### src/rtl/hazard_fwd_ctrl_pkg.sv
// ============================================================================
//  Module   : hazard_fwd_ctrl_pkg
//  Brief    : Shared select codes, Tuse code and shadow-stage record.
//  Revision : 1.0 - initial release
// ============================================================================
`default_nettype none

package hazard_fwd_ctrl_pkg;

    localparam logic [1:0] FWD_NONE = 2'b00;
    localparam logic [1:0] FWD_M    = 2'b01;
    localparam logic [1:0] FWD_W    = 2'b10;
    localparam logic [1:0] FWD_E    = 2'b11;

    localparam logic [1:0] NO_USE   = 2'd3;

    typedef struct packed {
        logic [4:0] a3;
        logic [4:0] rs;
        logic [4:0] rt;
        logic [1:0] tnew;
    } stage_rec_t;

endpackage

`default_nettype wire

### src/rtl/hazard_fwd_pick.sv
// ============================================================================
//  Module   : hazard_fwd_pick
//  Brief    : Priority encoder choosing the newest ready producer for a source.
//  Revision : 1.0 - initial release
// ============================================================================
`default_nettype none

module hazard_fwd_pick
    import hazard_fwd_ctrl_pkg::*;
(
    input  logic [4:0] src,
    input  logic [4:0] e_a3,
    input  logic [1:0] e_tnew,
    input  logic [4:0] m_a3,
    input  logic [1:0] m_tnew,
    input  logic [4:0] w_a3,
    input  logic [2:0] mask,     // {E, M, W} candidates allowed
    output logic [1:0] sel
);

    logic e_hit;
    logic m_hit;
    logic w_hit;

    always_comb begin
        e_hit = mask[2] && (e_a3 != 5'd0) && (e_a3 == src) && (e_tnew == 2'd0);
        m_hit = mask[1] && (m_a3 != 5'd0) && (m_a3 == src) && (m_tnew == 2'd0);
        w_hit = mask[0] && (w_a3 != 5'd0) && (w_a3 == src);

        // Newest producer wins: E over M over W.
        if (e_hit) begin
            sel = FWD_E;
        end else if (m_hit) begin
            sel = FWD_M;
        end else if (w_hit) begin
            sel = FWD_W;
        end else begin
            sel = FWD_NONE;
        end
    end

endmodule

`default_nettype wire

### src/rtl/hazard_fwd_ctrl.sv
// ============================================================================
//  Module   : hazard_fwd_ctrl
//  Brief    : Shadow-pipeline hazard detector and forwarding-select generator.
//  Revision : 1.0 - initial release
// ============================================================================
`default_nettype none

module hazard_fwd_ctrl #(
    parameter logic [1:0] NO_USE = hazard_fwd_ctrl_pkg::NO_USE
) (
    input  logic       clk,
    input  logic       rst_n,
    input  logic       d_valid,
    input  logic [4:0] rs_d,
    input  logic [4:0] rt_d,
    input  logic [1:0] tuse_rs_d,
    input  logic [1:0] tuse_rt_d,
    input  logic [4:0] a3_d,
    input  logic [1:0] tnew_d,
    output logic       stall,
    output logic [1:0] fwd_rs_d,
    output logic [1:0] fwd_rt_d,
    output logic [1:0] fwd_rs_e,
    output logic [1:0] fwd_rt_e,
    output logic       fwd_rt_m
);

    import hazard_fwd_ctrl_pkg::*;

    stage_rec_t e_q, e_d;
    logic [4:0] m_a3_q, m_a3_d;
    logic [4:0] m_rt_q, m_rt_d;
    logic [1:0] m_tnew_q, m_tnew_d;
    logic [4:0] w_a3_q, w_a3_d;

    logic       stall_rs;
    logic       stall_rt;
    logic [1:0] rt_m_sel;

    function automatic logic src_stall(
        input logic [4:0] idx,
        input logic [1:0] tuse,
        input logic [4:0] e_a3,
        input logic [1:0] e_tnew,
        input logic [4:0] m_a3,
        input logic [1:0] m_tnew
    );
        return (tuse != NO_USE) && (idx != 5'd0) &&
               (((e_a3 == idx) && (tuse < e_tnew)) ||
                ((m_a3 == idx) && (tuse < m_tnew)));
    endfunction

    always_comb begin
        stall_rs = src_stall(rs_d, tuse_rs_d, e_q.a3, e_q.tnew, m_a3_q, m_tnew_q);
        stall_rt = src_stall(rt_d, tuse_rt_d, e_q.a3, e_q.tnew, m_a3_q, m_tnew_q);
        stall    = d_valid && (stall_rs || stall_rt);
    end

    // A stalled or empty D slot enters E as an all-zero bubble.
    always_comb begin
        e_d = '0;
        if (d_valid && !stall) begin
            e_d.a3   = a3_d;
            e_d.rs   = rs_d;
            e_d.rt   = rt_d;
            e_d.tnew = tnew_d;
        end
        m_a3_d   = e_q.a3;
        m_rt_d   = e_q.rt;
        m_tnew_d = (e_q.tnew == 2'd0) ? 2'd0 : e_q.tnew - 2'd1;
        w_a3_d   = m_a3_q;
    end

    always_ff @(posedge clk or negedge rst_n) begin
        if (!rst_n) begin
            e_q      <= '0;
            m_a3_q   <= 5'd0;
            m_rt_q   <= 5'd0;
            m_tnew_q <= 2'd0;
            w_a3_q   <= 5'd0;
        end else begin
            e_q      <= e_d;
            m_a3_q   <= m_a3_d;
            m_rt_q   <= m_rt_d;
            m_tnew_q <= m_tnew_d;
            w_a3_q   <= w_a3_d;
        end
    end

    hazard_fwd_pick u_pick_rs_d (
        .src(rs_d), .e_a3(e_q.a3), .e_tnew(e_q.tnew), .m_a3(m_a3_q),
        .m_tnew(m_tnew_q), .w_a3(w_a3_q), .mask(3'b111), .sel(fwd_rs_d)
    );

    hazard_fwd_pick u_pick_rt_d (
        .src(rt_d), .e_a3(e_q.a3), .e_tnew(e_q.tnew), .m_a3(m_a3_q),
        .m_tnew(m_tnew_q), .w_a3(w_a3_q), .mask(3'b111), .sel(fwd_rt_d)
    );

    hazard_fwd_pick u_pick_rs_e (
        .src(e_q.rs), .e_a3(e_q.a3), .e_tnew(e_q.tnew), .m_a3(m_a3_q),
        .m_tnew(m_tnew_q), .w_a3(w_a3_q), .mask(3'b011), .sel(fwd_rs_e)
    );

    hazard_fwd_pick u_pick_rt_e (
        .src(e_q.rt), .e_a3(e_q.a3), .e_tnew(e_q.tnew), .m_a3(m_a3_q),
        .m_tnew(m_tnew_q), .w_a3(w_a3_q), .mask(3'b011), .sel(fwd_rt_e)
    );

    hazard_fwd_pick u_pick_rt_m (
        .src(m_rt_q), .e_a3(e_q.a3), .e_tnew(e_q.tnew), .m_a3(m_a3_q),
        .m_tnew(m_tnew_q), .w_a3(w_a3_q), .mask(3'b001), .sel(rt_m_sel)
    );

    assign fwd_rt_m = (rt_m_sel == FWD_W);

endmodule

`default_nettype wire

### config.mk
export PLATFORM = ihp-sg13g2
export DESIGN_NAME = hazard_fwd_ctrl
export DESIGN_NICKNAME = d
export VERILOG_FILES = /design/src/rtl/hazard_fwd_ctrl_pkg.sv /design/src/rtl/hazard_fwd_pick.sv /design/src/rtl/hazard_fwd_ctrl.sv
export SDC_FILE = /design/constraint.sdc
export NUM_CORES = 1
export LEC_CHECK = 0
export BUFFER_PORTS_ARGS = -buffer_cell sg13g2_buf_2
export CAP_MARGIN = 30
export CORE_MARGIN = 20
export CORE_UTILIZATION = 45
export DETAILED_ROUTE_END_ITERATION = 10
export PLACE_DENSITY_LB_ADDON = 0.2
export SETUP_SLACK_MARGIN = 0.02
export SLEW_MARGIN = 20
export SYNTH_ARGS = -nofsm -noshare
export SYNTH_HDL_FRONTEND = slang
export SYNTH_SLANG_ARGS = --single-unit
### constraint.sdc
create_clock -name clk -period 1.68 [get_ports clk]
set_clock_uncertainty 0.05 [all_clocks]
set_input_delay 0.168 -clock clk [delete_from_list [all_inputs] [get_ports clk]]
set_output_delay 0.168 -clock clk [all_outputs]
set_load 0.005 [all_outputs]
==> results of run 1 <==
## cells in the mapped netlist (2+ instances only)
cell      instances  area [sq um]
nand3_1           8          72.6
xnor2_1          28           406
nor3_1            5          45.4
nor2_1            6          43.5
and4_1           18           261
dfrbpq_1         34          1670
buf_8             2          47.2
buf_1             8          58.1
nand2_1           5          36.3
inv_1             5          27.2
xor2_1           27           392
nor4_1           11           120
o21ai_1           5          45.4
a22oi_1           3          32.5
buf_4             2          29.0
nor2b_1           6          54.4
or4_1             4          58.1
a21oi_1           2          18.1
## power breakdown
group          total, mW  switching [mW]  internal, mW
sequential          1.18          0.0402          1.14
combinational      0.183          0.0857        0.0972
clock              0.408           0.201         0.207
total               1.77           0.327          1.44
## path summary, 6_finish.rpt
path / start / end / slack, ns / depth (start not counted)
max in group asynchronous: rst_n / m_rt_q[3]$_DFF_PN0_ / 1.00 / 3
min reg2reg: m_rt_d[2]$_DFF_PN0_ / m_rt_q[2]$_DFF_PN0_ / 0.19 / 0
min: a3_d[4] / m_a3_d[4]$_DFF_PN0_ / 0.05 / 2
max: m_a3_q[2]$_DFF_PN0_ / stall / 0.10 / 6
min in group asynchronous: rst_n / m_tnew_q[0]$_DFF_PN0_ / 0.07 / 1
max reg2reg: m_a3_q[2]$_DFF_PN0_ / m_a3_d[3]$_DFF_PN0_ / 0.25 / 7
## cells in the final DEF, fill, tap and decap left out, drive strengths merged, types with 6 or more instances in the layout
| cell | instances |
|---|---|
| buf | 58 |
| dfrbpq | 34 |
| nand3 | 8 |
| nor4 | 12 |
| and4 | 18 |
| xnor2 | 28 |
| inv | 11 |
| nor2 | 6 |
| nor2b | 7 |
| xor2 | 27 |
## layer usage
metal,GRT usage [%],vias to the layer above
Metal5,0,-
Metal4,0,0
Metal3,8.90,41
Metal2,16.1,689
Metal1,-,779
## repair_timing
| item | in CTS | in global routing |
|---|---|---|
| endpoints found under the setup margin | 0 | 5 |
| resized for setup | 0 | 3 |
| setup buffers | 0 | 3 |
## worst max-delay path, cell delays in order, from the launching register on
cell and delay, ns:
dfrbpq_1 0.26, xor2_1 0.13, nor3_1 0.13, nand3_1 0.14
or4_1 0.28, a21oi_1 0.11, buf_2 0.09
## state kept, by name, summed over array words and instances, names as in the netlist
name	cells
m_a3_q	5
m_rt_q	5
m_tnew_q	2
m_a3_d	5
e_q	7
m_rt_d	5
w_a3_q	5
## kinds of logic (layout without fill, tap and decap cells)
| logic type | Yosys count | count (layout) | share of synthesized area, % |
|---|---|---|---|
| buffers and inverters | 17 | 69 | 4.63 |
| xor gates and xnor gates | 55 | 55 | 22.9 |
| AOI/OAI and AO/OA | 11 | 11 | 3.17 |
| DFF | 34 | 34 | 47.7 |
| and+or+nand+nor | 68 | 68 | 21.6 |
## cell type report
class | instances | area share, %
clock buffers | 9 | 3.31
clock inverters | 6 | 0.828
inverters | 5 | 0.690
multi-input cells | 134 | 42.3
flip-flops and latches | 34 | 42.3
repair buffers | 49 | 10.6
==> summary.md, run 1 <==
| Metric | Value |
|---|---|
| DR vias | around 1500 |
| Metal2 Wirelength | 3840 um |
| Worst-case hold slack | 0.0510 ns |
| Share of layout cells above drive strength 1 | roughly a fifth |
| P&R area growth vs syn | 13.0% |
| Final Power | 1.77 mW |
| Antenna cell count | 0 |
| Drt total wl | slightly below 7000 um |
| Worst Path Required | 1.46 ns |
| Final Cycle Share | 93.8% |
| GP Congestion | a little under 0.5 |
| Max-fanout violation count | 0 |
| Crit path time final | between 1.5 and 2 ns |
| Synthesized area | 3490 sq um |
| Multi-input logic area | around 1700 sq um |
| Tot GR Track Use | between 6 and 7% |
| Setup TNS | 0 ns |
| Synth warn | 1 |
| Hold WC Path Type | in -> reg |
| Setup violations, final | 0 |
| Routed wl Metal3 | 2790 um |
| CTS Root Cell | buf_4 |
| Tapcell Cnt | 0 |
| Global-route wire length before repair | around 11000 um |
| Drt first-iter violations | between 80 and 90 |
| Die W | 128 um |
| DP Worst Slack | 0.143 ns |
| # fillers | 400 |
| Clk sink count | 34 |
| CTS tree | built |
| Wire length on Metal4 | approximately 200 um |
| CP Class | reg -> out |
| Post-DP Area | 3750 sq um |
| GRT overflow | 0 |
| MaxCap Viol Count | 0 |
| Slew @ Worst Pin | 0.229 ns |
| Max-slew headroom | 90.9% |
| Mapped Cells | about 190 |
| CP Launch Type | flop |
| Clock Path Buffers | 2 |
| #FFs+latches synth | 34 |
| Vias in the first global route | 1544 |
| Final WS setup | 0.105 ns |
| Worst path arrival time | 1.36 ns |
| Sequential Area | 1670 sq um |
| Sequential area share after synthesis | 47.7% |
| Initial core utilization | 47.8% |
| Pwr dens | 448 nW/um^2 |
| Synth cell types | 24 |
| Drt wl/cell | 28.8 um |
| Post-Syn Nets | 209 |
| Final Non-Filler Cells | 237 |
| Post-Place Cells | approximately 220 |
| Final Max Tran Viols | 0 |
| Number of CTS-inserted buffers | 9 |
| Maximum VDD drop | 5350 uV |
| Clock slew at reported path FFs | around 0.04 ns |
| DRC Markers | 0 |
| Initial DRT Pass Iterations | 4 |
| Clk Latency, worst-skew pair | 0.22 ns |
| Top FF cell, synth | dfrbpq_1 |
| Die area | 16400 sq um |
| Vias/cell | 6.37 |
| # rows | 22 |
| Final hold vios | 0 |
| Hold buffer count at cts | 0 |
| Syn_area_per_cell | 18.9 sq um |
| Design Area, Final | 3940 sq um |
| Core area | 7300 sq um |
| H-Tree Depth | 3 |
| Max FO, Critical Path | 6 |
| Port Buffers | 33 |
| Leak | around 230 nW |
| Net count, final | 257 |
| Final Core Density | 54.0% |
| Top sig layer | Metal4 |
| Largest net degree at the start of global routing | 9 |
| RSZ-0062 raised after global routing | true |
| DP HPWL | 5290 um |
| Ports | 34 |
| Outcome | finished clean |
| FMAX | 635 MHz |
| Die Ht | 128 um |
| Antenna violations before repair | 0 |
| DRT antenna net count | 0 |
| Worst Setup End Kind | output pin |
Note: power is estimated with default switching activity, not from simulation.
==> inputs of run 2 (changes only) <==
- BUFFER_PORTS_ARGS: -buffer_cell sg13g2_buf_2 -> -buffer_cell sg13g2_buf_4
- CAP_MARGIN: 30 -> 5
==> run 2 against run 1 <==
Effect of this change:
- die area unchanged
- final cell count decreased by 1.3%
- critical path type unchanged
- clock power decreased by 2%
==> summary.md, run 2 (synthesis gave the netlist of run 1 again) <==
| Metric | Value |
|---|---|
| MaxCap Viol Count | 0 (unchanged) |
| Clock slew at reported path FFs | 0.04 ns (about the same) |
| Critical path's slowest cell | or4_1 |
| Crit path time final | 1.56 ns (-0.0163 ns) |
| HP Start | a3_d[1] |
| Largest net degree at the start of global routing | 9 (unchanged) |
| Worst-case hold slack | 0.0522 ns (+0.00121 ns) |
| Cells along the critical path | xor2_1 > nor3_1 > nand3_1 > or4_1 > a21oi_1 > buf_4 |
| Pwr dens | 431 nW/um^2 (-4.0%) |
| DP HPWL | 5220 um (-1.3%) |
| Initial DRT Pass Iterations | 4 (unchanged) |
| Final hold vios | 0 (unchanged) |
| GR Util Metal2 | 16.3% (+0.23 points) |
| Global-route wire length before repair | 10300 um (-2.3%) |
| Setup violations, final | 0 (unchanged) |
| Net Sw Frac | 17.9% (-0.59 points) |
| Vias in the first global route | 1528 (-1.0%) |
| # fillers | 395 (-1.3%) |
| Antenna violations before repair | 0 (unchanged) |
| Post-Place Cells | 217 (-0.91%) |
| Max-slew headroom | 87.4% (-3.4 points) |
| Tot GR Track Use | 6.02% (-0.0063 points) |
| Sequential Power Share | 66.2% (-0.4 points) |
| Tapcell Cnt | 0 (unchanged) |
| CP Launch Point | m_a3_q[4]$_DFF_PN0_ |
| Die area | 16400 sq um (unchanged) |
| Biggest register | e_q |
| H-Tree Depth | 3 (unchanged) |
| Outcome | finished clean |
| Max FFs per register | 7 (unchanged) |
| Grt peak-use layer | Metal2 |
| CTS Root Cell | buf_4 |
| Number of CTS-inserted buffers | 9 (unchanged) |
| DRT antenna net count | 0 (unchanged) |
| Antenna cell count | 0 (unchanged) |
| Worst Path Required | 1.46 ns (about the same) |
| Net count, final | 254 (-1.2%) |
| Slew @ Worst Pin | 0.315 ns (+0.0860 ns) |
| RSZ-0062 raised after global routing | true |
| FMAX | 642 MHz (+1.0%) |
| Crit path buffers/inverters | 1 (unchanged) |
| Final Non-Filler Cells | 234 (-1.3%) |
| GP Congestion | 0.495 (+0.24%) |
| Setup TNS | 0 ns (unchanged) |
| Clock Path Buffers | 2 (unchanged) |
| Final WS setup | 0.121 ns (+0.0163 ns) |
| Delay of the slowest critical-path stage | 0.28 ns (about the same) |
| Share of layout cells above drive strength 1 | 22.6% (+2.4 points) |
| Final Cycle Share | 92.8% (-0.97 points) |
| Clock power share | 22.4% (-0.7 points) |
| P&R area growth vs syn | 18.3% |
| CP Launch Type | flop |
| # rows | 22 (unchanged) |
| Port Buffers | 33 (unchanged) |
| GRT overflow | 0 (unchanged) |
| Vias/cell | 6.29 (-1.1%) |
| Maximum VDD drop | 3550 uV (-34%) |
| Worst Setup End Kind | output pin |
| Ports | 34 (unchanged) |
| Critical path's top delay family | simple AND/OR/NAND/NOR gates |
| Hold WC Path Type | in -> reg |
| DRC Markers | 0 (unchanged) |
| Sw Pwr | 319 uW (-2.7%) |
| Worst path arrival time | 1.34 ns (-0.02 ns) |
| Internal power | 1.46 mW (+1.3%) |
| Clk Latency, worst-skew pair | 0.22 ns (about the same) |
| DR vias | 1473 (-2.4%) |
| Final Power | 1.78 mW (+0.55%) |
| Leak | 224 nW (-3.0%) |
| CTS tree | built |
| Drt total wl | 6700 um (-1.9%) |
| Metal4 Usage GRT | 0.378% (+0.38 points) |
| Most common cell after layout, fill and taps aside | buf_4 |
| Final Max Tran Viols | 0 (unchanged) |
| Die Ht | 128 um (unchanged) |
| Die W | 128 um (unchanged) |
| Gate power share | 11.3% (+1.0 points) |
| Max-fanout violation count | 0 (unchanged) |
| Initial core utilization | 47.8% (unchanged) |
| CP Class | reg -> out |
| Leading cell types in the layout, fill and taps excluded | buf_4, dfrbpq_1, xnor2_1 |
| DP Worst Slack | 0.176 ns (+0.0332 ns) |
| Clk sink count | 34 (unchanged) |
| Drt wl/cell | 28.6 um (-0.68%) |
| Drt first-iter violations | 87 (unchanged) |
| Core area | 7300 sq um (unchanged) |
| Max FO, Critical Path | 6 (unchanged) |
| Origin of the critical flop-to-flop path | m_a3_q[4]$_DFF_PN0_ |
| Metal3 GRT Util | 8.41% (-0.49 points) |
## run 2: routing by layer
| metal | vias to the layer above | routed length, um |
|---|---|---|
| Metal5 | - | 0 |
| Metal1 | 775 | - |
| Metal2 | 644 | 3660 |
| Metal4 | 0 | 430 |
| Metal3 | 54 | 2610 |
## run 2: what timing repair did
| item | in CTS | in global routing |
|---|---|---|
| endpoints found under the setup margin | 1 | 5 |
| setup buffers | 1 | 1 |
| gates resized for setup | 0 | 8 |
| pin swaps | 1 | 4 |
| hold buffers | 0 | 0 |
## run 2: worst paths after layout
path	slack (ns)	cells after the start	to
hold reg to reg	0.19	0	m_rt_q[1]$_DFF_PN0_
setup reg to reg	0.22	7	m_rt_d[3]$_DFF_PN0_
max in group asynchronous	1.04	3	w_a3_q[0]$_DFF_PN0_
min in group asynchronous	0.11	1	m_a3_q[0]$_DFF_PN0_
hold / removal	0.05	2	m_a3_d[1]$_DFF_PN0_
setup / recovery	0.12	6	stall
## run 2: power groups by stage
stage | registers [mW] | clock network, mW | logic [mW]
finish | 1.18 | 0.399 | 0.202
global route | 1.18 | 0.449 | 0.221
CTS | 1.18 | 0.413 | 0.199
detailed placement | 1.19 | 0 | 0.198
global placement | 1.19 | 0 | 0.195
floorplan | 1.17 | 0 | 0.120
## run 2: layout make-up
class	count	area, sq um	area share (%)
clock buffers	9	131	3.16
clock inverters	6	32.7	0.791
inverters	5	27.2	0.659
multi-input cells	134	1690	40.9
flip-flops and latches	34	1670	40.5
repair buffers	46	577	14.0
## run 2: through the flow
stage	utilization, %	cell area, sq um
floorplan	-	3490
global placement	53.6	3920
detailed placement	53.6	3920
CTS	56.0	4090
global route	56.5	4130
finish	56.5	4130
==> inputs of run 3 (changes only) <==
- PLACE_DENSITY: not set -> 0.72
- PLACE_DENSITY_LB_ADDON: 0.2 -> not set
==> run 3 against run 2 <==
Effect of this change:
- final cell count is 1.3% higher
- largest power group unchanged
- critical path depth is 1 lower
- die area is the same
- total power is 0.18% lower
- flip-flop and latch count unchanged
- sequential share of layout area grew 0.079 points
- via count fell by 2.3%
==> summary.md, run 3 (synthesis gave the netlist of run 1 again) <==
| Metric | Value |
|---|---|
| Hold buffer count at cts | 0 (unchanged) |
| Antenna cell count | 0 (unchanged) |
| Outcome | finished clean |
| Final Max Tran Viols | 0 (unchanged) |
| Worst-case hold slack | 0.0549 ns (+0.00269 ns) |
| # fillers | 398 (+0.76%) |
| CP Class | reg -> out |
| Final hold vios | 0 (unchanged) |
| Drt total wl | 6740 um (+0.67%) |
| Largest net degree at the start of global routing | 9 (unchanged) |
| Max FO, Critical Path | 6 (unchanged) |
| Initial core utilization | 47.8% (unchanged) |
| Die W | 128 um (unchanged) |
| GP Congestion | 0.502 (+1.5%) |
| Reg-to-Reg End | m_rt_d[0]$_DFF_PN0_ |
| Tapcell Cnt | 0 (unchanged) |
| Drt first-iter violations | 88 (+1.1%) |
| Top sig layer | Metal4 |
| FMAX | 640 MHz (-0.18%) |
| RSZ-0062 raised after global routing | false |
| Worst Path Required | 1.46 ns (about the same) |
| Net count, final | 257 (+1.2%) |
| Core area | 7300 sq um (unchanged) |
| Worst path arrival time | 1.34 ns (about the same) |
| Critical path's slowest cell | dfrbpq_2 |
| Cells along the critical path | or4_1 > o21ai_1 > nor4_1 > nor4_1 > buf_4 |
| Port Buffers | 33 (unchanged) |
| Final Cycle Share | 93.0% (+0.17 points) |
| CTS tree | built |
| Tot GR Track Use | 5.93% (-0.088 points) |
| Biggest register | e_q |
| Max-slew headroom | 88.8% (+1.4 points) |
| Setup violations, final | 0 (unchanged) |
| FF-to-FF path depth | 6 (-1) |
| Final Core Density | 56.5% (about the same) |
| Crit path to | fwd_rt_e[1] |
| Worst Setup End Kind | output pin |
| Max-fanout violation count | 0 (unchanged) |
| Maximum VDD drop | 2850 uV (-20%) |
| Reg2Reg Setup Slack | 0.35 ns (+0.13 ns) |
| Share of layout cells above drive strength 1 | 21.1% (-1.6 points) |
| Number of CTS-inserted buffers | 9 (unchanged) |
| Vias/cell | 6.07 (-3.5%) |
| Clock Path Buffers | 2 (unchanged) |
| Leak | 223 nW (-0.51%) |
| Vias in the first global route | 1495 (-2.2%) |
| CTS Root Cell | buf_4 |
| GRT overflow | 0 (unchanged) |
| Delay of the slowest critical-path stage | 0.23 ns (-0.05 ns) |
| Drt wl/cell | 28.4 um (-0.60%) |
| Crit path time final | 1.56 ns (+0.00279 ns) |
| Slew @ Worst Pin | 0.281 ns (-0.0340 ns) |
| Metal2 Wirelength | 3880 um (+5.9%) |
| DP HPWL | 5280 um (+1.1%) |
| Global-route wire length before repair | 10200 um (-1.8%) |
| Max FFs per register | 7 (unchanged) |
| P&R area growth vs syn | 18.2% (about the same) |
| Sequential Area | 1670 sq um (+0.11%) |
| DR vias | 1439 (-2.3%) |
| Ports | 34 (unchanged) |
| Origin of the critical flop-to-flop path | m_a3_q[2]$_DFF_PN0_ |
| # rows | 22 (unchanged) |
| Multi-input logic area | 1660 sq um (-1.5%) |
| Setup TNS | 0 ns (unchanged) |
| DRC Markers | 0 (unchanged) |
| Routed wl Metal3 | 2770 um (+6.3%) |
| Pwr dens | 430 nW/um^2 (about the same) |
| Top cell by count, worst path | nor4_1 |
| H-Tree Depth | 3 (unchanged) |
| Die area | 16400 sq um (unchanged) |
| CP Launch Type | flop |
| Antenna violations before repair | 0 (unchanged) |
| Clk sink count | 34 (unchanged) |
| Initial DRT Pass Iterations | 4 (unchanged) |
| MaxCap Viol Count | 0 (unchanged) |
| Clk Latency, worst-skew pair | 0.22 ns (about the same) |
| DRT antenna net count | 0 (unchanged) |
| Most common cell after layout, fill and taps aside | buf_4 |
| CP Launch Point | m_a3_q[3]$_DFF_PN0_ |
| Clock slew at reported path FFs | 0.04 ns (about the same) |
| Leading cell types in the layout, fill and taps excluded | buf_4, dfrbpq_1, xnor2_1 |
| Hold WC Path Type | in -> reg |
| Die Ht | 128 um (unchanged) |
| Wire length on Metal4 | 94 um (-78%) |
-- run 3: what timing repair did --
| item | in CTS | in global routing |
|---|---|---|
| gates resized for setup | 0 | 5 |
| setup endpoints to repair | 0 | 3 |
| endpoints found under the hold margin | 0 | 0 |
| setup buffers | 0 | 3 |
-- run 3: per-layer routing --
layer	GRT usage, %	vias to the layer above
Metal5	0	-
Metal4	0	0
Metal3	9.05	21
Metal2	15.5	640
Metal1	-	778
-- run 3: worst min path at each step --
stage	from	to	slack, ns	cells past startpoint
after global placement	m_rt_d[4]$_DFF_PN0_	m_rt_q[4]$_DFF_PN0_	0.18	0
final	tnew_d[1]	e_q[1]$_DFF_PN0_	0.05	2
after detailed placement	m_rt_d[4]$_DFF_PN0_	m_rt_q[4]$_DFF_PN0_	0.18	0
after CTS	tnew_d[1]	e_q[1]$_DFF_PN0_	0.04	2
after global routing	tnew_d[1]	e_q[1]$_DFF_PN0_	0.02	2
after floorplan	m_rt_d[0]$_DFF_PN0_	m_rt_q[0]$_DFF_PN0_	0.17	0
-- run 3: critical path, delay by kind of cell (launching register included) --
kind                   cells  cell delay (ns)
AND/OR/NAND/NOR            3             0.55
flip-flops                 1             0.23
AO/OA/AOI/OAI              1             0.19
buffers and inverters      1             0.15
-- run 3: cell type report --
class	instances	share of cell area (%)
multi-input cells	134	40.3
inverters	5	0.660
clock inverters	6	0.792
repair buffers	49	14.5
flip-flops and latches	34	40.6
clock buffers	9	3.17
-- run 3: power breakdown --
group	total [mW]	internal, mW	switching (mW)
sequential	1.18	1.14	0.0374
clock	0.395	0.206	0.188
combinational	0.204	0.114	0.0895
-- run 3: stage by stage --
step	total power, mW	std cells	area, sq um	worst slack, ns
floorplan	1.29	185	3490	0.439
global placement	1.38	219	3930	0.320
detailed placement	1.39	219	3930	0.283
CTS	1.78	234	4100	0.0592
global route	1.83	237	4130	0.0205
finish	1.78	237	4130	0.118
